===== src/rtl/seq_add64.sv =====
// Sequential 64-bit adder: one 16-bit ripple slice reused over four RUN cycles,
// with a valid/ready handshake on both the operand and the result side.
module seq_add64 (
  input  logic        clk,
  input  logic        rst_n,
  input  logic        in_valid,
  output logic        in_ready,
  input  logic [63:0] a,
  input  logic [63:0] b,
  input  logic        cin,
  output logic        out_valid,
  input  logic        out_ready,
  output logic [63:0] sum,
  output logic        cout,
  output logic        ovf
);

  typedef enum logic [1:0] {IDLE = 2'd0, RUN = 2'd1, DONE = 2'd2} state_t;

  state_t      state_q, state_d;
  logic [63:0] a_q, a_d;
  logic [63:0] b_q, b_d;
  logic [63:0] sum_q, sum_d;
  logic        carry_q, carry_d;
  logic        cout_q, cout_d;
  logic        ovf_q, ovf_d;
  logic [1:0]  k_q, k_d;

  logic [15:0] slice_a, slice_b, slice_s;
  logic [16:0] rc;

  assign slice_a = a_q[{k_q, 4'b0000} +: 16];
  assign slice_b = b_q[{k_q, 4'b0000} +: 16];
  assign rc[0]   = carry_q;

  // The single shared slice: a plain chain of full adders fed by the carry register.
  generate
    for (genvar gi = 0; gi < 16; gi++) begin : g_fa
      assign slice_s[gi] = slice_a[gi] ^ slice_b[gi] ^ rc[gi];
      assign rc[gi+1]    = (slice_a[gi] & slice_b[gi]) | (rc[gi] & (slice_a[gi] ^ slice_b[gi]));
    end
  endgenerate

  // State register
  always_ff @(posedge clk or negedge rst_n) begin
    if (!rst_n) state_q <= IDLE;
    else        state_q <= state_d;
  end

  // Next-state logic
  always_comb begin
    state_d = state_q;
    case (state_q)
      IDLE:    if (in_valid)     state_d = RUN;
      RUN:     if (k_q == 2'd3)  state_d = DONE;
      DONE:    if (out_ready)    state_d = IDLE;
      default:                   state_d = IDLE;
    endcase
  end

  // Output logic
  always_comb begin
    in_ready  = (state_q == IDLE);
    out_valid = (state_q == DONE);
  end

  always_comb begin
    a_d     = a_q;
    b_d     = b_q;
    sum_d   = sum_q;
    carry_d = carry_q;
    cout_d  = cout_q;
    ovf_d   = ovf_q;
    k_d     = k_q;
    case (state_q)
      IDLE: begin
        if (in_valid) begin
          a_d     = a;
          b_d     = b;
          carry_d = cin;
          k_d     = 2'd0;
        end
      end
      RUN: begin
        sum_d[{k_q, 4'b0000} +: 16] = slice_s;
        carry_d = rc[16];
        k_d     = k_q + 2'd1;
        if (k_q == 2'd3) begin
          cout_d = rc[16];
          ovf_d  = (a_q[63] == b_q[63]) && (slice_s[15] != a_q[63]);
        end
      end
      default: ;
    endcase
  end

  always_ff @(posedge clk or negedge rst_n) begin
    if (!rst_n) begin
      a_q     <= '0;
      b_q     <= '0;
      sum_q   <= '0;
      carry_q <= 1'b0;
      cout_q  <= 1'b0;
      ovf_q   <= 1'b0;
      k_q     <= 2'd0;
    end else begin
      a_q     <= a_d;
      b_q     <= b_d;
      sum_q   <= sum_d;
      carry_q <= carry_d;
      cout_q  <= cout_d;
      ovf_q   <= ovf_d;
      k_q     <= k_d;
    end
  end

  assign sum  = sum_q;
  assign cout = cout_q;
  assign ovf  = ovf_q;

endmodule


===== config.mk =====
export PLATFORM = asap7
export DESIGN_NAME = seq_add64
export DESIGN_NICKNAME = d
export VERILOG_FILES = /design/src/rtl/seq_add64.sv
export SDC_FILE = /design/constraint.sdc
export NUM_CORES = 1
export LEC_CHECK = 0
export CORE_MARGIN = 1
export CORE_UTILIZATION = 40
export CORNER = WC
export DETAILED_ROUTE_END_ITERATION = 16
export DONT_BUFFER_PORTS = 1
export PLACE_DENSITY = 0.66
export SKIP_CTS_REPAIR_TIMING = 1
export SLEW_MARGIN = 20
export SYNTH_ARGS = -nofsm -noshare
export SYNTH_HDL_FRONTEND = slang
export SYNTH_SLANG_ARGS = --single-unit

===== constraint.sdc =====
# times in ps, capacitances in fF
create_clock -name clk -period 4010 [get_ports clk]
set_input_delay 802 -clock clk [delete_from_list [all_inputs] [get_ports clk]]
set_output_delay 802 -clock clk [all_outputs]
set_load 1 [all_outputs]

===== asap7_excerpts/config.mk =====
# Excerpt of asap7/config.mk
# A value set with ?= is a default, which the design's own settings replace.
export DONT_USE_CELLS          = *x1p*_ASAP7* *xp*_ASAP7*
export DONT_USE_CELLS          += SDF* ICG*
export PLACE_DENSITY ?= 0.60
export MIN_ROUTING_LAYER       ?= M2
export MIN_CLK_ROUTING_LAYER   ?= M4
export MAX_ROUTING_LAYER       ?= M7

===== asap7_excerpts/tech.lef =====
# Excerpt of asap7/lef/asap7_tech_1x_201209.lef
LAYER M1
  TYPE ROUTING ;
  DIRECTION VERTICAL ;
  PITCH 0.036 ;
  WIDTH 0.018 ;
END M1
LAYER M2
  TYPE ROUTING ;
  DIRECTION HORIZONTAL ;
  WIDTH 0.018 ;
  PITCH 0.045 0.036 ;
END M2
LAYER M3
  TYPE ROUTING ;
  DIRECTION VERTICAL ;
  PITCH 0.036 ;
  WIDTH 0.018 ;
END M3
LAYER M4
  TYPE ROUTING ;
  DIRECTION HORIZONTAL ;
  PITCH 0.048 ;
  WIDTH 0.024 ;
END M4
LAYER M5
  TYPE ROUTING ;
  DIRECTION VERTICAL ;
  PITCH 0.048 ;
  WIDTH 0.024 ;
END M5
LAYER M6
  TYPE ROUTING ;
  DIRECTION HORIZONTAL ;
  PITCH 0.064 ;
  WIDTH 0.032 ;
END M6
LAYER M7
  TYPE ROUTING ;
  DIRECTION VERTICAL ;
  PITCH 0.064 ;
  WIDTH 0.032 ;
  TYPE ROUTING ;
  DIRECTION VERTICAL ;
END M7
# Excerpt of asap7/lef/asap7sc7p5t_28_R_1x_220121a.lef
SITE asap7sc7p5t
  CLASS CORE ;
  SIZE 0.054 BY 0.270 ;
END asap7sc7p5t

===== asap7_excerpts/setRC.tcl =====
# Excerpt of asap7/setRC.tcl
# Resistance in kohm and capacitance in fF, per um of wire. Final timing uses extracted values instead.
set_layer_rc -layer M2 -resistance 4.62311E-02 -capacitance 1.84542E-01
set_layer_rc -layer M3 -resistance 3.63251E-02 -capacitance 1.53955E-01
set_layer_rc -layer M4 -resistance 2.03083E-02 -capacitance 1.89434E-01
set_layer_rc -layer M5 -resistance 1.93005E-02 -capacitance 1.71593E-01
set_layer_rc -layer M6 -resistance 1.18619E-02 -capacitance 1.76146E-01
set_layer_rc -layer M7 -resistance 1.25311E-02 -capacitance 1.47030E-01
set_wire_rc -signal -resistance 3.23151E-02 -capacitance 1.73323E-01
set_wire_rc -clock -resistance 5.13971E-02 -capacitance 1.44549E-01

===== asap7_excerpts/cells.lib =====
/* Parts of the Liberty data used for synthesis and timing (excerpt, values as in the source).
   Cells: for some kinds of gate, the type with the most instances after synthesis of the first run.
   It also covers part of the worst setup path after layout of the first run. Some of that path's
   arcs have their delay table, in full. Of an arc's conditions, only those that set its delay on
   the path are kept. All files have the units and conditions of the first. Everything else is left
   out. */
/* asap7/lib/NLDM/asap7sc7p5t_AO_RVT_SS_nldm_211120.lib.gz */
library (asap7sc7p5t_AO_RVT_SS_nldm_211120) {
  delay_model : table_lookup;
  capacitive_load_unit (1,ff);
  leakage_power_unit : "1pW";
  time_unit : "1ps";
  voltage_unit : "1V";
  nom_temperature : 100;
  nom_voltage : 0.63;
  operating_conditions (PVT_0P63V_100C) {
    process : 1;
    temperature : 100;
    voltage : 0.63;
  }
  lu_table_template (delay_template_7x7_x1) {
    variable_1 : input_net_transition;
    variable_2 : total_output_net_capacitance;
  }
  cell (AO21x1_ASAP7_75t_R) {
    area : 0.08748;
    leakage_power () {
      value : 1595.57;
    }
    pin (Y) {
      direction : output;
      function : "(A1 * A2) + (B)";
      max_capacitance : 46.08;
      timing () {
        related_pin : "B";
        timing_sense : positive_unate;
        timing_type : combinational;
        when : "(!A1 * A2)";
        cell_rise (delay_template_7x7_x1) {
          index_1 ("5, 10, 20, 40, 80, 160, 320");
          index_2 ("0.72, 1.44, 2.88, 5.76, 11.52, 23.04, 46.08");
          values ( \
            "19.6543, 24.6058, 34.0038, 52.509, 89.3497, 162.938, 310.063", \
            "21.4816, 26.4092, 35.837, 54.3619, 91.2158, 164.803, 311.894", \
            "25.0036, 29.9268, 39.3891, 57.9067, 94.7838, 168.369, 315.478", \
            "30.6768, 35.6699, 45.143, 63.7159, 100.612, 174.238, 321.329", \
            "38.6171, 43.681, 53.1996, 71.8767, 108.809, 182.415, 329.525", \
            "49.503, 54.7643, 64.3441, 82.9674, 120.145, 193.583, 340.705", \
            "64.017, 69.8778, 79.7196, 98.3889, 135.352, 209.259, 356.42" \
          );
        }
      }
    }
    pin (A1) {
      direction : input;
      capacitance : 0.514506;
      rise_capacitance : 0.514506;
      fall_capacitance : 0.50706;
    }
    pin (A2) {
      direction : input;
      capacitance : 0.528252;
      rise_capacitance : 0.528014;
      fall_capacitance : 0.528252;
    }
    pin (B) {
      direction : input;
      capacitance : 0.529141;
      rise_capacitance : 0.525341;
      fall_capacitance : 0.529141;
    }
  }
}
/* asap7/lib/NLDM/asap7sc7p5t_INVBUF_RVT_SS_nldm_220122.lib.gz */
library (asap7sc7p5t_INVBUF_RVT_SS_nldm_211120) {
  cell (INVx1_ASAP7_75t_R) {
    area : 0.04374;
    leakage_power () {
      value : 707.158;
    }
    pin (Y) {
      direction : output;
      function : "!A";
      max_capacitance : 46.08;
    }
    pin (A) {
      direction : input;
      capacitance : 0.578766;
      rise_capacitance : 0.578766;
      fall_capacitance : 0.578112;
    }
  }
}
/* asap7/lib/NLDM/asap7sc7p5t_SEQ_RVT_SS_nldm_220123.lib */
library (asap7sc7p5t_SEQ_RVT_SS_nldm_220123) {
  cell (DFFASRHQNx1_ASAP7_75t_R) {
    area : 0.37908;
    leakage_power () {
      value : 4004.39;
    }
    pin (QN) {
      direction : output;
      function : "IQN";
      max_capacitance : 46.08;
    }
    pin (CLK) {
      direction : input;
      capacitance : 0.433982;
      rise_capacitance : 0.433982;
      fall_capacitance : 0.433396;
    }
    pin (D) {
      direction : input;
      capacitance : 0.527811;
      rise_capacitance : 0.527811;
      fall_capacitance : 0.521693;
    }
    pin (RESETN) {
      direction : input;
      capacitance : 0.704025;
      rise_capacitance : 0.704025;
      fall_capacitance : 0.701066;
    }
    pin (SETN) {
      direction : input;
      capacitance : 1.02641;
      rise_capacitance : 1.02641;
      fall_capacitance : 1.0259;
    }
    ff (IQN,IQNN) {
      clear : "!SETN";
      clocked_on : "CLK";
      next_state : "!D";
      preset : "!RESETN";
    }
  }
}
/* asap7/lib/NLDM/asap7sc7p5t_SIMPLE_RVT_SS_nldm_211120.lib.gz */
library (asap7sc7p5t_SIMPLE_RVT_SS_nldm_211120) {
  lu_table_template (delay_template_7x7_x1) {
    variable_1 : input_net_transition;
    variable_2 : total_output_net_capacitance;
  }
  cell (FAx1_ASAP7_75t_R) {
    area : 0.20412;
    pin (CON) {
      direction : output;
      function : "(!A * !B) + (!A * !CI) + (!B * !CI)";
      max_capacitance : 46.08;
      timing () {
        related_pin : "A";
        timing_sense : negative_unate;
        timing_type : combinational;
        when : "(B * !CI)";
        cell_rise (delay_template_7x7_x1) {
          index_1 ("5, 10, 20, 40, 80, 160, 320");
          index_2 ("0.72, 1.44, 2.88, 5.76, 11.52, 23.04, 46.08");
          values ( \
            "29.0241, 38.3092, 56.7234, 93.4725, 166.818, 313.562, 606.807", \
            "30.7195, 40.033, 58.4913, 95.2504, 168.645, 315.306, 608.614", \
            "33.7142, 43.0608, 61.5018, 98.3087, 171.677, 318.458, 611.709", \
            "39.079, 48.4331, 66.912, 103.844, 177.12, 324.025, 617.156", \
            "47.6236, 58.2134, 76.9803, 113.927, 187.63, 334.404, 627.569", \
            "59.114, 72.0903, 94.8729, 134.314, 207.526, 354.485, 648.11", \
            "73.7275, 90.3847, 118.965, 167.089, 247.892, 393.568, 686.78" \
          );
        }
      }
    }
    pin (SN) {
      direction : output;
      function : "(A * B * !CI) + (A * !B * CI) + (!A * B * CI) + (!A * !B * !CI)";
      max_capacitance : 46.08;
    }
    pin (A) {
      direction : input;
      capacitance : 1.68142;
      rise_capacitance : 1.68142;
      fall_capacitance : 1.67812;
    }
    pin (B) {
      direction : input;
      capacitance : 1.83977;
      rise_capacitance : 1.83875;
      fall_capacitance : 1.83977;
    }
    pin (CI) {
      direction : input;
      capacitance : 1.3961;
      rise_capacitance : 1.3915;
      fall_capacitance : 1.3961;
    }
  }
  cell (NAND2x1_ASAP7_75t_R) {
    area : 0.08748;
    leakage_power () {
      value : 1019.9;
    }
    pin (Y) {
      direction : output;
      function : "(!A) + (!B)";
      max_capacitance : 46.08;
    }
    pin (A) {
      direction : input;
      capacitance : 0.924899;
      rise_capacitance : 0.924899;
      fall_capacitance : 0.89242;
    }
    pin (B) {
      direction : input;
      capacitance : 0.924444;
      rise_capacitance : 0.924352;
      fall_capacitance : 0.924444;
    }
  }
  cell (NOR2x1_ASAP7_75t_R) {
    area : 0.08748;
    leakage_power () {
      value : 1352.53;
    }
    pin (Y) {
      direction : output;
      function : "(!A * !B)";
      max_capacitance : 46.08;
    }
    pin (A) {
      direction : input;
      capacitance : 0.940205;
      rise_capacitance : 0.913092;
      fall_capacitance : 0.940205;
    }
    pin (B) {
      direction : input;
      capacitance : 0.955654;
      rise_capacitance : 0.955654;
      fall_capacitance : 0.953931;
    }
  }
}

**Word-level counts from Yosys, hierarchy flattened**

Index checks and enable logic that the tools add are counted.

- Register bits: 199
- Input port bits: 133

- Reduce and logical (&&, ||, !) cells: 7
- $add $sub $neg: 2
- Equal/unequal tests: 8
- Bitwise operators: 80
- Multiplexer cells: 9
- Shift-type cells: 4

Operator list:

| cell | count |
|---|---|
| $shiftx 64x7->16 | 2 |
| $bwmux 64 | 1 |
| $shift 16x8->64 const A | 1 |
| $shiftx 16x8->64 | 1 |
| $and 1x1->1 | 32 |
| $xor 1x1->1 | 32 |
| $or 1x1->1 | 16 |
| $mux 2 | 4 |
| $neg 6->8 | 1 |
| $pmux 2 s3 | 1 |
| $reduce_and 2->1 | 3 |
| $eq 2x2->1 const B | 2 |
| $ne 2x2->1 const B | 2 |
| $pmux 2 s2 | 1 |
| $reduce_and 3->1 | 1 |
| $add 2x1->2 const B | 1 |
| $eq 2x1->1 const B | 1 |
| $logic_not 2->1 | 1 |
| $ne 2x1->1 const B | 1 |
| $pmux 1 s2 | 1 |
| $reduce_bool 2->1 | 1 |
| $eq 1x1->1 | 1 |
| $logic_and 1x1->1 | 1 |
| $mux 1 | 1 |
| $ne 1x1->1 | 1 |

**Logic depth before layout (Yosys ltp)**

Gate-level depths: netlist of the first run.

- Depth in word-level cells: 35
- Gate-level depth with buffers: 40

**Worst setup path before layout of the first run**

No wires, ideal clock.

- Path kind: flip-flop to flip-flop
- Start: register k_q[1]
- End: register ovf_q (netlist: ovf)
- Path slack: 2584.8 ps
- Arrival time: 1388.0 ps
- Data required time: 3972.9 ps
- Cell stages (with the launch flop): 41
- Setup time: 37.1 ps
- Path through: DFFASRHQNx1 BUFx6f BUFx6f AND2x2 AO21x1 OR2x2 OA21x2 FAx1 FAx1 INVx1 FAx1 INVx1 FAx1 INVx1 FAx1 INVx1 FAx1 INVx1 (+5 left out) INVx1 FAx1 INVx1 FAx1 INVx1 FAx1 INVx1 FAx1 INVx1 FAx1 INVx1 FAx1 INVx1 FAx1 BUFx2 OR3x1 OA211x2 AOI21x1

- Word-level cells in the longest chain between the ends: 35
- Elaborated cells on any way between the ends: 68
- Classes of those cells: 2 x eq/ne; 2 x shift; 62 x bitwise; 2 x reduce/logical

RTL lines:

| element | RTL line | RTL |
|---|---|---|
| from (decl) | 27 | `logic [1:0] k_q, k_d;` |
| from (signal assigned) | 113 | `k_q <= k_d;` |
| $shiftx 64x7->16 (on tied branches) | 32, 33 |  |
| $xor 1x1->1 | 40 | `assign rc[gi+1] = (slice_a[gi] & slice_b[gi]) \| (rc[gi] & (slice_a[gi] ^ slice_b[gi]));` |
| $and 1x1->1 | 40 |  |
| $or 1x1->1 | 40 |  |
| $and 1x1->1 | 40 |  |
| $or 1x1->1 | 40 |  |
| $and 1x1->1 | 40 |  |
| $or 1x1->1 | 40 |  |
| (+19 left out) | n/a |  |
| $or 1x1->1 | 40 |  |
| $and 1x1->1 | 40 |  |
| $or 1x1->1 | 40 |  |
| $and 1x1->1 | 40 |  |
| $or 1x1->1 | 40 |  |
| $xor 1x1->1 | 39 | `assign slice_s[gi] = slice_a[gi] ^ slice_b[gi] ^ rc[gi];` |
| $ne 1x1->1 | 90 | `ovf_d = (a_q[63] == b_q[63]) && (slice_s[15] != a_q[63]);` |
| $logic_and 1x1->1 | 90 |  |
| to (signal assigned) | 112 | `ovf_q <= ovf_d;` |
| to (decl) | 26 | `logic ovf_q, ovf_d;` |

Several ways; a longest one is shown, not always the timed one.
A chain may end at the register's enable or synchronous reset.

**Worst setup path after layout of the first run**

- Start: register k_q[1]
- End: register sum_q[15] (netlist: sum[15])

- Word-level cells in the longest chain between the ends: 35
- Elaborated cells on any way between the ends: 83
- Classes of those cells: 1 x add/sub; 4 x shift; 1 x mux; 77 x bitwise

RTL lines:

| element | RTL line | RTL |
|---|---|---|
| $shiftx 64x7->16 (on tied branches) | 32, 33 |  |
| $xor 1x1->1 | 39, 40 |  |
| $and 1x1->1 | 40 |  |
| $or 1x1->1 | 40 |  |
| $and 1x1->1 | 40 |  |
| $or 1x1->1 | 40 |  |
| $and 1x1->1 | 40 |  |
| $or 1x1->1 | 40 |  |
| (+19 left out) | n/a |  |
| $or 1x1->1 | 40 |  |
| $and 1x1->1 | 40 |  |
| $or 1x1->1 | 40 |  |
| $and 1x1->1 | 40 |  |
| $or 1x1->1 | 40 |  |
| $xor 1x1->1 | 39 |  |
| $shiftx 16x8->64 | 85 | `sum_d[{k_q, 4'b0000} +: 16] = slice_s;` |
| $bwmux 64 * | 85 |  |
| to (signal assigned) | 109 | `sum_q <= sum_d;` |
| to (decl) | 23 | `logic [63:0] sum_q, sum_d;` |

Every way passes the cells marked *; elsewhere a longest branch is shown, timed or not.

**The excerpt's cells in the synthesized netlist of the first run**

Instances and area:

| library cell | count | total area (um^2) |
|---|---|---|
| DFFASRHQNx1 | 199 | 75.437 |
| AO21x1 | 169 | 14.784 |
| NOR2x1 | 129 | 11.285 |
| INVx1 | 114 | 4.986 |
| NAND2x1 | 96 | 8.398 |
| FAx1 | 16 | 3.266 |
| other types (20) | 252 | 25.909 |
| all cells | 975 | 144.065 |

**Slew, load and delay along the final worst setup path of the first run**

Loads are pin plus wire capacitance. Wire resistance can move a delay away from a plain table lookup.

- Path kind: flip-flop to flip-flop
- Clock arrival at the launching flip-flop: 130.4 ps

Arc by arc:

| library cell | arc | edge in and out | wire delay to the input (ps) | slew at the input (ps) | output load (fF) | cell delay (ps) | output arrival (ps) |
|---|---|---|---|---|---|---|---|
| DFFASRHQNx1 | CLK -> QN | rise -> rise | 0.0 | 29.7 | 0.67 | 83.7 | 214.1 |
| BUFx2 | A -> Y | rise -> rise | 0.1 | 28.4 | 22.38 | 97.8 | 312.0 |
| BUFx5 | A -> Y | rise -> rise | 1.1 | 175.6 | 54.39 | 129.6 | 442.7 |
| AND2x2 | A -> Y | rise -> rise | 2.8 | 184.6 | 0.57 | 53.9 | 499.3 |
| AO21x1 | B -> Y | rise -> rise | 0.0 | 17.6 | 0.55 | 23.0 | 522.3 |
| OR2x2 | B -> Y | rise -> rise | 0.0 | 18.2 | 0.61 | 27.2 | 549.6 |
| OA21x2 | B -> Y | rise -> rise | 0.0 | 20.2 | 1.91 | 37.1 | 586.7 |
| FAx1 | B -> CON | rise -> fall | 0.1 | 27.4 | 1.57 | 37.4 | 624.2 |
| FAx1 | CI -> CON | fall -> rise | 0.1 | 58.7 | 0.66 | 42.4 | 666.8 |
| INVx1 | A -> Y | rise -> fall | 0.0 | 61.7 | 1.61 | 29.4 | 696.3 |
| FAx1 | CI -> CON | fall -> rise | 0.2 | 31.5 | 0.64 | 34.5 | 731.0 |
| INVx1 | A -> Y | rise -> fall | 0.0 | 54.2 | 1.46 | 26.7 | 757.7 |
| (+17 left out) | n/a | n/a | n/a | n/a | n/a | n/a | n/a |
| INVx1 | A -> Y | rise -> fall | 0.0 | 54.3 | 1.48 | 26.9 | 1302.2 |
| FAx1 | CI -> CON | fall -> rise | 0.1 | 28.2 | 1.05 | 38.9 | 1341.1 |
| INVx1 | A -> Y | rise -> fall | 0.1 | 63.5 | 1.46 | 28.8 | 1370.0 |
| FAx1 | CI -> CON | fall -> rise | 0.1 | 30.3 | 0.78 | 35.9 | 1406.0 |
| INVx1 | A -> Y | rise -> fall | 0.1 | 57.6 | 1.74 | 29.4 | 1435.5 |
| FAx1 | A -> CON | fall -> rise | 0.1 | 31.8 | 0.66 | 36.0 | 1471.6 |
| INVx1 | A -> Y | rise -> fall | 0.0 | 55.9 | 1.74 | 29.0 | 1500.6 |
| FAx1 | A -> SN | fall -> fall | 0.1 | 31.3 | 2.45 | 117.3 | 1618.0 |
| BUFx2 | A -> Y | fall -> fall | 0.3 | 120.6 | 2.53 | 62.3 | 1680.6 |
| BUFx2 | A -> Y | fall -> fall | 0.2 | 24.6 | 2.09 | 36.6 | 1717.4 |
| NAND2x1 | A -> Y | fall -> rise | 0.3 | 18.5 | 0.60 | 18.9 | 1736.7 |
| OA21x2 | B -> Y | rise -> rise | 0.0 | 45.4 | 0.60 | 37.9 | 1774.7 |

- Arrival time: 1774.7 ps
- Data required time: 4108.9 ps
- Path slack: 2334.2 ps

==> impl_metrics.csv, run 1 <==
group,metric,value,unit
clocking,cts_root_buf,"BUFx4",
critical_path,endpoint_kind,"flip-flop",
die,rows,69,
sta,tightest_slew,471,ps
flow_run,max-cap-violations,0,
run_status,violations,"max-slew violations",
critical_path,cpPeakStageDelay,130,ps
finish,antenna_cells,0,
drt,wl_per_cell,2.40,um
sta,rsz0062_at_grt,"false",
finish,layout_common_cells,"199 x DFFASRHQNx1, 199 x TIEHIx1, 169 x AO21x1, 129 x NOR2x1, 113 x INVx1",
die,coreArea,352,um2
die,dieHeight,21.0,um
sta,slew_headroom,-47.2,%
die,start_util,40.9,%
sta,min_period,1676,ps
critical_path,critPathMaxFanout,73,
clocking,insertion_delay,131,ps
clocking,clk_pin_slew,30,ps
synthesis,synthXorXnorAreaFrac,0,%
drt,drt_iter0_drc,206,
synthesis,ys_ff_latch,199,
finish,ff_latch_area,75.4,um2
sta,setup_viol,0,
drt,wl_m3,1.35,mm
synthesis,synth_simple_gate_area_share,16.9,%
drt,drc,0,
critical_path,slowest_stage,"BUFx5",
global_routing,grt_pass1_vias,7943,
synthesis,synth_comb_area_leader,"compound AO/OA/AOI/OAI gates",
finish,final_nets,1317,
global_routing,grtUsageTotal,8.82,%
synthesis,synth_compound_area_share,20.3,%
run_status,status,"finished, violations left",
drt,wl_m4,478,um
placed_design,portBuffers,0,
finish,multi_input_area,57.0,um2
synthesis,synth_area_leaders,"DFFASRHQNx1 52%, AO21x1 10%, NOR2x1 7.8%",
synthesis,synthAdderAreaFrac,2.27,%
critical_path,cp_data_arrival_time,1775,ps
synthesis,synth_area,144,um2
sta,finalCritPeriodShare,41.8,%
die,dieArea,440,um2
sta,fmaxAchievable,597,MHz
clocking,cts_sinks,199,
sta,slew_viol_final,78,
global_routing,grt_max_degree,200,
placed_design,gp_congestion,0.540,
drt,vias_per_cell,6.84,
drt,vias,9019,
clocking,htreeDepth,4,
synthesis,syn_inst,975,
critical_path,critPathRequiredTime,4109,ps
finish,fillers,1726,
drt,wl_m2,1.18,mm
synthesis,yosysTopAreaCellShare,52.4,%
drt,wl,3.17,mm
critical_path,cp-start-kind,"flip-flop",
worst_hold_path,hold_path_class,"flip-flop to flip-flop",
drt,dr.pass1.iters,4,
drt,ant_nets,0,
critical_path,criticalPathCategory,"flip-flop to flip-flop",
die,die_w,21.0,um
global_routing,grt_overflow,0,
synthesis,yosys_warnings,1,
sta,fin_worst_skew,10.5,ps
placed_design,dp_hpwl,2.34,mm
finish,areaGrowthSynthToFinish,11.5,%
sta,finalSetupTns,0,ps
synthesis,ys_seq_area_share,52.4,%
global_routing,grt_first_pass_wirelength,4.70,mm
clocking,tritoncts,"done",
synthesis,postSynthAreaPerCell,0.148,um2
critical_path,crit_top_cell,"FAx1",
clocking,cts_made_buffers,17,
synthesis,yosysTopAreaCell,"DFFASRHQNx1",
sta,finalHoldViolations,0,
clocking,cts_max_path_buffers,2,
finish,drive_above_1_share,18.5,%
die,io_pins,201,
synthesis,synth_cell_types,26,
[flip-flops by register name (all words and copies together) (netlist names)]
register	count
b_q	64
state_q	2
k_q	2
ovf	1
cout	1
a_q	64
carry_q	1
sum	64
[kinds of logic (layout without fill, tap and decap cells)]
family,after synthesis,after routing
DFF,199,199
adders and majority gates,16,16
buffers and inverters,181,189
and+or+nand+nor,277,277
other,1,199
AOI/OAI and AO/OA,301,301
[worst paths after layout]
kind | from | to | slack, ps | depth (start not counted)
max in group asynchronous | rst_n | b_q[60]$_DFFE_PN0P_ | 3205 | 0
min reg2reg | ovf$_DFFE_PN0P_ | ovf$_DFFE_PN0P_ | 87 | 1
min in group asynchronous | rst_n | sum[24]$_DFFE_PN0P_ | 641 | 0
max reg2reg | k_q[1]$_DFFE_PN0P_ | sum[15]$_DFFE_PN0P_ | 2334 | 40
max | k_q[1]$_DFFE_PN0P_ | sum[15]$_DFFE_PN0P_ | 2334 | 40
min | ovf$_DFFE_PN0P_ | ovf$_DFFE_PN0P_ | 87 | 1
[synthesized netlist by cell type]
cell	instances
AND2x2	10
AND3x1	1
AND3x4	1
AND4x1	2
AND4x2	1
AO21x1	169
AOI21x1	2
BUFx12f	1
BUFx2	31
BUFx3	14
BUFx4f	2
BUFx6f	17
DFFASRHQNx1	199
FAx1	16
INVx1	114
INVx3	1
INVx4	1
NAND2x1	96
NOR2x1	129
OA211x2	31
OA21x2	66
OAI21x1	30
OAI22x1	3
OR2x2	33
OR3x1	4
TIEHIx1	1
[final cells by class]
| type | count | share of cell area [%] |
|---|---|---|
| sequential | 199 | 47.0 |
| multi-input combinational | 594 | 35.5 |
| clock buffer | 20 | 2.44 |
| timing repair buffer | 41 | 2.54 |
| tie | 199 | 5.42 |
| clock inverter | 12 | 1.45 |
| tap | 138 | 2.50 |
| inverter | 116 | 3.21 |
[routing by layer]
layer / GRT usage [%] / share of wire [%]
M2: 20.6 / 37
M3: 15.3 / 43
M4: 5.35 / 15
M5: 2.89 / 5.0
M6: 0 / 0
M7: 0 / 0
[critical path: cells and delay by family (launching register included)]
family	cells	cell delay (ps)
buffers and inverters	18	711
adder cells (fa/ha/maj)	16	644
AND/OR/NAND/NOR	3	100
AO/OA/AOI/OAI	3	98
flip-flops	1	84
[through the flow]
step                instances  util (%)  hold slack, ps  instance area, um2  setup slack [ps]
global route             1319      45.6            91.4                 161              2226
floorplan                1173         -            80.7                 153              2585
CTS                      1307      45.1            87.4                 159              2311
finish                   1319      45.6            87.2                 161              2334
detailed placement       1275      43.3            87.7                 153              2318
global placement         1260      43.0            84.9                 151              2245
Power of run 1 is not shown: default switching activity piles up to over one toggle a cycle in this logic, so the estimate is an artifact.
==> inputs of run 2 (changes only) <==
Clock period 4010 ps to 1760 ps, I/O delays scaled along.
==> run 2 against run 1 <==
Largest cell class unchanged. Worst setup slack worse by 2200 ps. Register-to-register slack worse by 2200 ps. First-iteration DRC count shrank 5.3%. Critical endpoint is now ovf$_DFFE_PN0P_. Cell count unchanged. Non-clock buffer count is the same. The run now ends clean. Core utilization down 0.35 points. Global-route usage is 0.21 points lower.
==> impl_metrics.csv, run 2 (synthesized netlist as in run 1, its figures left out) <==
group,metric,value,unit
clocking,tritoncts,"done",
drt,wl,3.13,mm
finish,layout_common_cells,"199 x DFFASRHQNx1, 199 x TIEHIx1, 169 x AO21x1, 129 x NOR2x1, 113 x INVx1",
sta,finalCritPeriodShare,90.3,%
sta,slew_viol_final,0,
sta,setup_viol,0,
placed_design,portBuffers,0,
sta,min_period,1589,ps
die,dieArea,440,um2
finish,areaGrowthSynthToFinish,10.7,%
global_routing,grt_max_degree,200,
critical_path,critPathMaxFanout,35,
die,rows,69,
sta,fin_worst_skew,10.1,ps
sta,finalHoldViolations,0,
clocking,clk_pin_slew,29,ps
global_routing,grt_overflow,0,
die,die_w,21.0,um
critical_path,critPathRequiredTime,1854,ps
sta,finalSetupTns,0,ps
critical_path,cp-start-kind,"flip-flop",
drt,drc,0,
drt,wl_m4,477,um
flow_run,max-cap-violations,0,
drt,ant_nets,0,
placed_design,dp_hpwl,2.30,mm
run_status,status,"finished, final reports clean",
global_routing,grt_first_pass_wirelength,4.57,mm
sta,rsz0062_at_grt,"false",
finish,fillers,1778,
drt,dr.pass1.iters,4,
critical_path,cpPeakStageDelay,156,ps
clocking,cts_sinks,199,
critical_path,criticalPathCategory,"flip-flop to flip-flop",
sta,tightest_slew,250,ps
clocking,cts_made_buffers,17,
drt,wl_per_cell,2.37,um
critical_path,cp_data_arrival_time,1684,ps
drt,vias,8983,
die,start_util,40.9,%
clocking,cts_root_buf,"BUFx4",
clocking,insertion_delay,129,ps
die,io_pins,201,
clocking,cts_max_path_buffers,2,
die,coreArea,352,um2
global_routing,grtUsageTotal,8.61,%
sta,fmaxAchievable,629,MHz
critical_path,endpoint_kind,"flip-flop",
drt,vias_per_cell,6.81,
critical_path,crit_top_cell,"FAx1",
finish,final_nets,1317,
critical_path,slowest_stage,"DFFASRHQNx1",
drt,drt_iter0_drc,195,
drt,wl_m3,1.33,mm
sta,slew_headroom,22.0,%
global_routing,grt_pass1_vias,7878,
clocking,htreeDepth,4,
drt,wl_m2,1.16,mm
finish,drive_above_1_share,18.5,%
die,dieHeight,21.0,um
finish,antenna_cells,0,
placed_design,gp_congestion,0.556,
worst_hold_path,hold_path_class,"flip-flop to flip-flop",
[run 2: per-layer routing]
layer / part of all wire, % / up-vias / track usage (%)
M2: 37 / 5002 / 19.4
M6: 0 / 0 / 0
M3: 42 / 616 / 14.8
M4: 15 / 108 / 5.59
M1: - / 3257 / -
M5: 5.2 / 0 / 3.25
M7: 0 / - / 0
[run 2: path summary, 6_finish.rpt]
| path | from | end | cells past startpoint | slack [ps] |
|---|---|---|---|---|
| worst max register to register | k_q[0]$_DFFE_PN0P_ | ovf$_DFFE_PN0P_ | 36 | 171 |
| worst max-delay path | k_q[0]$_DFFE_PN0P_ | ovf$_DFFE_PN0P_ | 36 | 171 |
| worst min register to register | ovf$_DFFE_PN0P_ | ovf$_DFFE_PN0P_ | 1 | 89 |
| worst min-delay path | ovf$_DFFE_PN0P_ | ovf$_DFFE_PN0P_ | 1 | 89 |
| min in group asynchronous | rst_n | sum[25]$_DFFE_PN0P_ | 1 | 219 |
| max in group asynchronous | rst_n | a_q[21]$_DFFE_PN0P_ | 2 | 1345 |
[run 2: through the flow]
step	hold slack, ps	instance area (um2)	utilization, %	worst slack [ps]	std cells
final	89.3	159	45.3	171	1319
after global routing	95.6	159	45.3	95.6	1319
after CTS	91.1	157	44.6	156	1300
after detailed placement	87.4	152	43.2	168	1268
after global placement	84.1	152	43.1	187	1262
after floorplan	80.7	153	-	335	1173
[run 2: cell type report]
type                    instances  area [um2]  share of cell area (%)
flip-flops and latches        199        75.4                    47.3
multi-input cells             594        57.0                    35.7
clock buffers                  23        4.14                    2.60
well taps                     138        4.02                    2.52
tie cells                     199        8.70                    5.46
inverters                     116        5.16                    3.24
repair buffers                 41        4.16                    2.61
clock inverters                 9       0.816                   0.512
[run 2: critical path, delay by kind of cell, from the launching register on]
kind                       cells  cell delay (ps)
buffers and inverters         16              545
AOI/OAI and AO/OA              4              221
adders and majority gates     15              575
DFF                            1              156
and+or+nand+nor                1               47
Power of run 2 is left out for the same reason.
==> inputs of run 3 (changes only) <==
Clock period 1760 ps to 1730 ps, I/O delays scaled along.
==> run 3 against run 2 <==
The flow now finishes with violations (max-slew violations). Sequential share of layout area grew 0.19 points. Global-route usage hardly changed. Critical path depth unchanged. Final area down 0.40%. Count of clock-buffer cells in the layout is the same. Hold slack got worse by 5.4 ps. Routed wire length up 0.42%. Largest cell class unchanged. Register-to-register slack improved by 11 ps. Die area did not move. Clock skew down 0.91 ps. Critical endpoint unchanged.
==> impl_metrics.csv, run 3 (synthesized netlist as in run 1, its figures left out) <==
group,metric,value,unit
drt,drc,0,
critical_path,critPathRequiredTime,1828,ps
clocking,cts_root_buf,"BUFx4",
sta,rsz0062_at_grt,"false",
global_routing,grt_max_degree,200,
critical_path,cpPeakStageDelay,113,ps
drt,dr.pass1.iters,4,
run_status,violations,"max-slew violations",
sta,holdWs,83.9,ps
drt,ant_nets,0,
sta,slew_viol_final,149,
placed_design,detailed_place.area,152,um2
worst_hold_path,hold_path_class,"flip-flop to flip-flop",
critical_path,critPathMaxFanout,61,
finish,drive_above_1_share,18.1,%
placed_design,portBuffers,0,
placed_design,gp_congestion,0.547,
critical_path,crit_top_cell,"FAx1",
critical_path,cp_data_arrival_time,1646,ps
drt,wl,3.14,mm
clocking,cts_made_buffers,17,
clocking,htreeDepth,4,
die,rows,69,
critical_path,crit_path_start,"k_q[1]$_DFFE_PN0P_",
die,coreArea,352,um2
clocking,cts_max_path_buffers,2,
die,dieArea,440,um2
finish,stdcell_area,159,um2
finish,final_nets,1312,
clocking,insertion_delay,130,ps
sta,finalHoldViolations,0,
finish,antenna_cells,0,
drt,vias_per_cell,6.77,
critical_path,slowest_stage,"BUFx3",
finish,areaGrowthSynthToFinish,10.2,%
flow_run,max-cap-violations,0,
critical_path,cp-start-kind,"flip-flop",
clocking,clk_pin_slew,29,ps
sta,slew_headroom,-93.4,%
sta,finalSetupTns,0,ps
die,dieHeight,21.0,um
clocking,cts_sinks,199,
worst_hold_path,min-delay-start,"ovf$_DFFE_PN0P_",
drt,vias,8892,
sta,fmaxAchievable,646,MHz
sta,tightest_slew,619,ps
die,io_pins,201,
sta,finalCritPeriodShare,89.5,%
drt,wl_per_cell,2.39,um
sta,min_period,1548,ps
finish,layout_common_cells,"199 x DFFASRHQNx1, 199 x TIEHIx1, 169 x AO21x1, 129 x NOR2x1, 113 x INVx1",
critical_path,criticalPathCategory,"flip-flop to flip-flop",
run_status,status,"finished, violations left",
die,start_util,40.9,%
clocking,tritoncts,"done",
placed_design,dp_hpwl,2.32,mm
global_routing,grtUsageTotal,8.64,%
global_routing,grt_overflow,0,
drt,drt_iter0_drc,241,
global_routing,grt_first_pass_wirelength,4.62,mm
sta,setup_viol,0,
critical_path,rr_startpoint,"k_q[1]$_DFFE_PN0P_",
global_routing,grt_pass1_vias,7874,
sta,fin_worst_skew,9.18,ps
die,die_w,21.0,um
critical_path,endpoint_kind,"flip-flop",
-- run 3: changes by cell type in the layout (fill, tap and decap cells not counted) --
cell / previous run / this run
INVx5: 3 / 1
BUFx8: 2 / 1
INVx6: 1 / 4
INVx3: 4 / 2
BUFx6f: 1 / 0
BUFx10: 19 / 22
BUFx24: 2 / 0
BUFx2: 36 / 30
BUFx5: 2 / 4
INVx8: 0 / 1
-- run 3: worst paths after layout --
check	to	slack (ps)	cells past startpoint
max	ovf$_DFFE_PN0P_	182	36
min	ovf$_DFFE_PN0P_	84	1
max reg2reg	ovf$_DFFE_PN0P_	182	36
min reg2reg	ovf$_DFFE_PN0P_	84	1
max in group asynchronous	b_q[40]$_DFFE_PN0P_	1335	0
min in group asynchronous	sum[40]$_DFFE_PN0P_	184	0
-- run 3: stage by stage --
step | cells | utilization (%) | worst slack (ps)
global placement | 1262 | 43.1 | 179
finish | 1314 | 45.1 | 182
detailed placement | 1270 | 43.2 | 176
global route | 1314 | 45.1 | 88.6
CTS | 1302 | 44.8 | 167
floorplan | 1173 | - | 305
-- run 3: routing by layer --
| layer | part of all wire [%] | global-route usage (%) | vias up | wire (um) |
|---|---|---|---|---|
| M7 | 0 | 0 | - | 0 |
| M5 | 5.3 | 3.41 | 0 | 166 |
| M1 | - | - | 3247 | - |
| M6 | 0 | 0 | 0 | 0 |
| M2 | 37 | 19.7 | 4954 | 1160 |
| M3 | 43 | 14.9 | 591 | 1340 |
| M4 | 15 | 5.16 | 100 | 476 |
-- run 3: layout make-up --
class                      instances  area (um2)
timing repair buffer              36        3.08
tap                              138        4.02
inverter                         116        5.16
sequential                       199        75.4
fill                            1821         193
clock inverter                     9       0.962
clock buffer                      23        4.43
tie                              199        8.70
multi-input combinational        594        57.0
-- run 3: critical path, delay by kind of cell (launching register included) --
kind	cells	cell delay (ps)
adder cells (fa/ha/maj)	14	534
flip-flops	1	101
AND/OR/NAND/NOR	2	73
buffers and inverters	16	613
AO/OA/AOI/OAI	4	173
Power of run 3 is left out for the same reason.
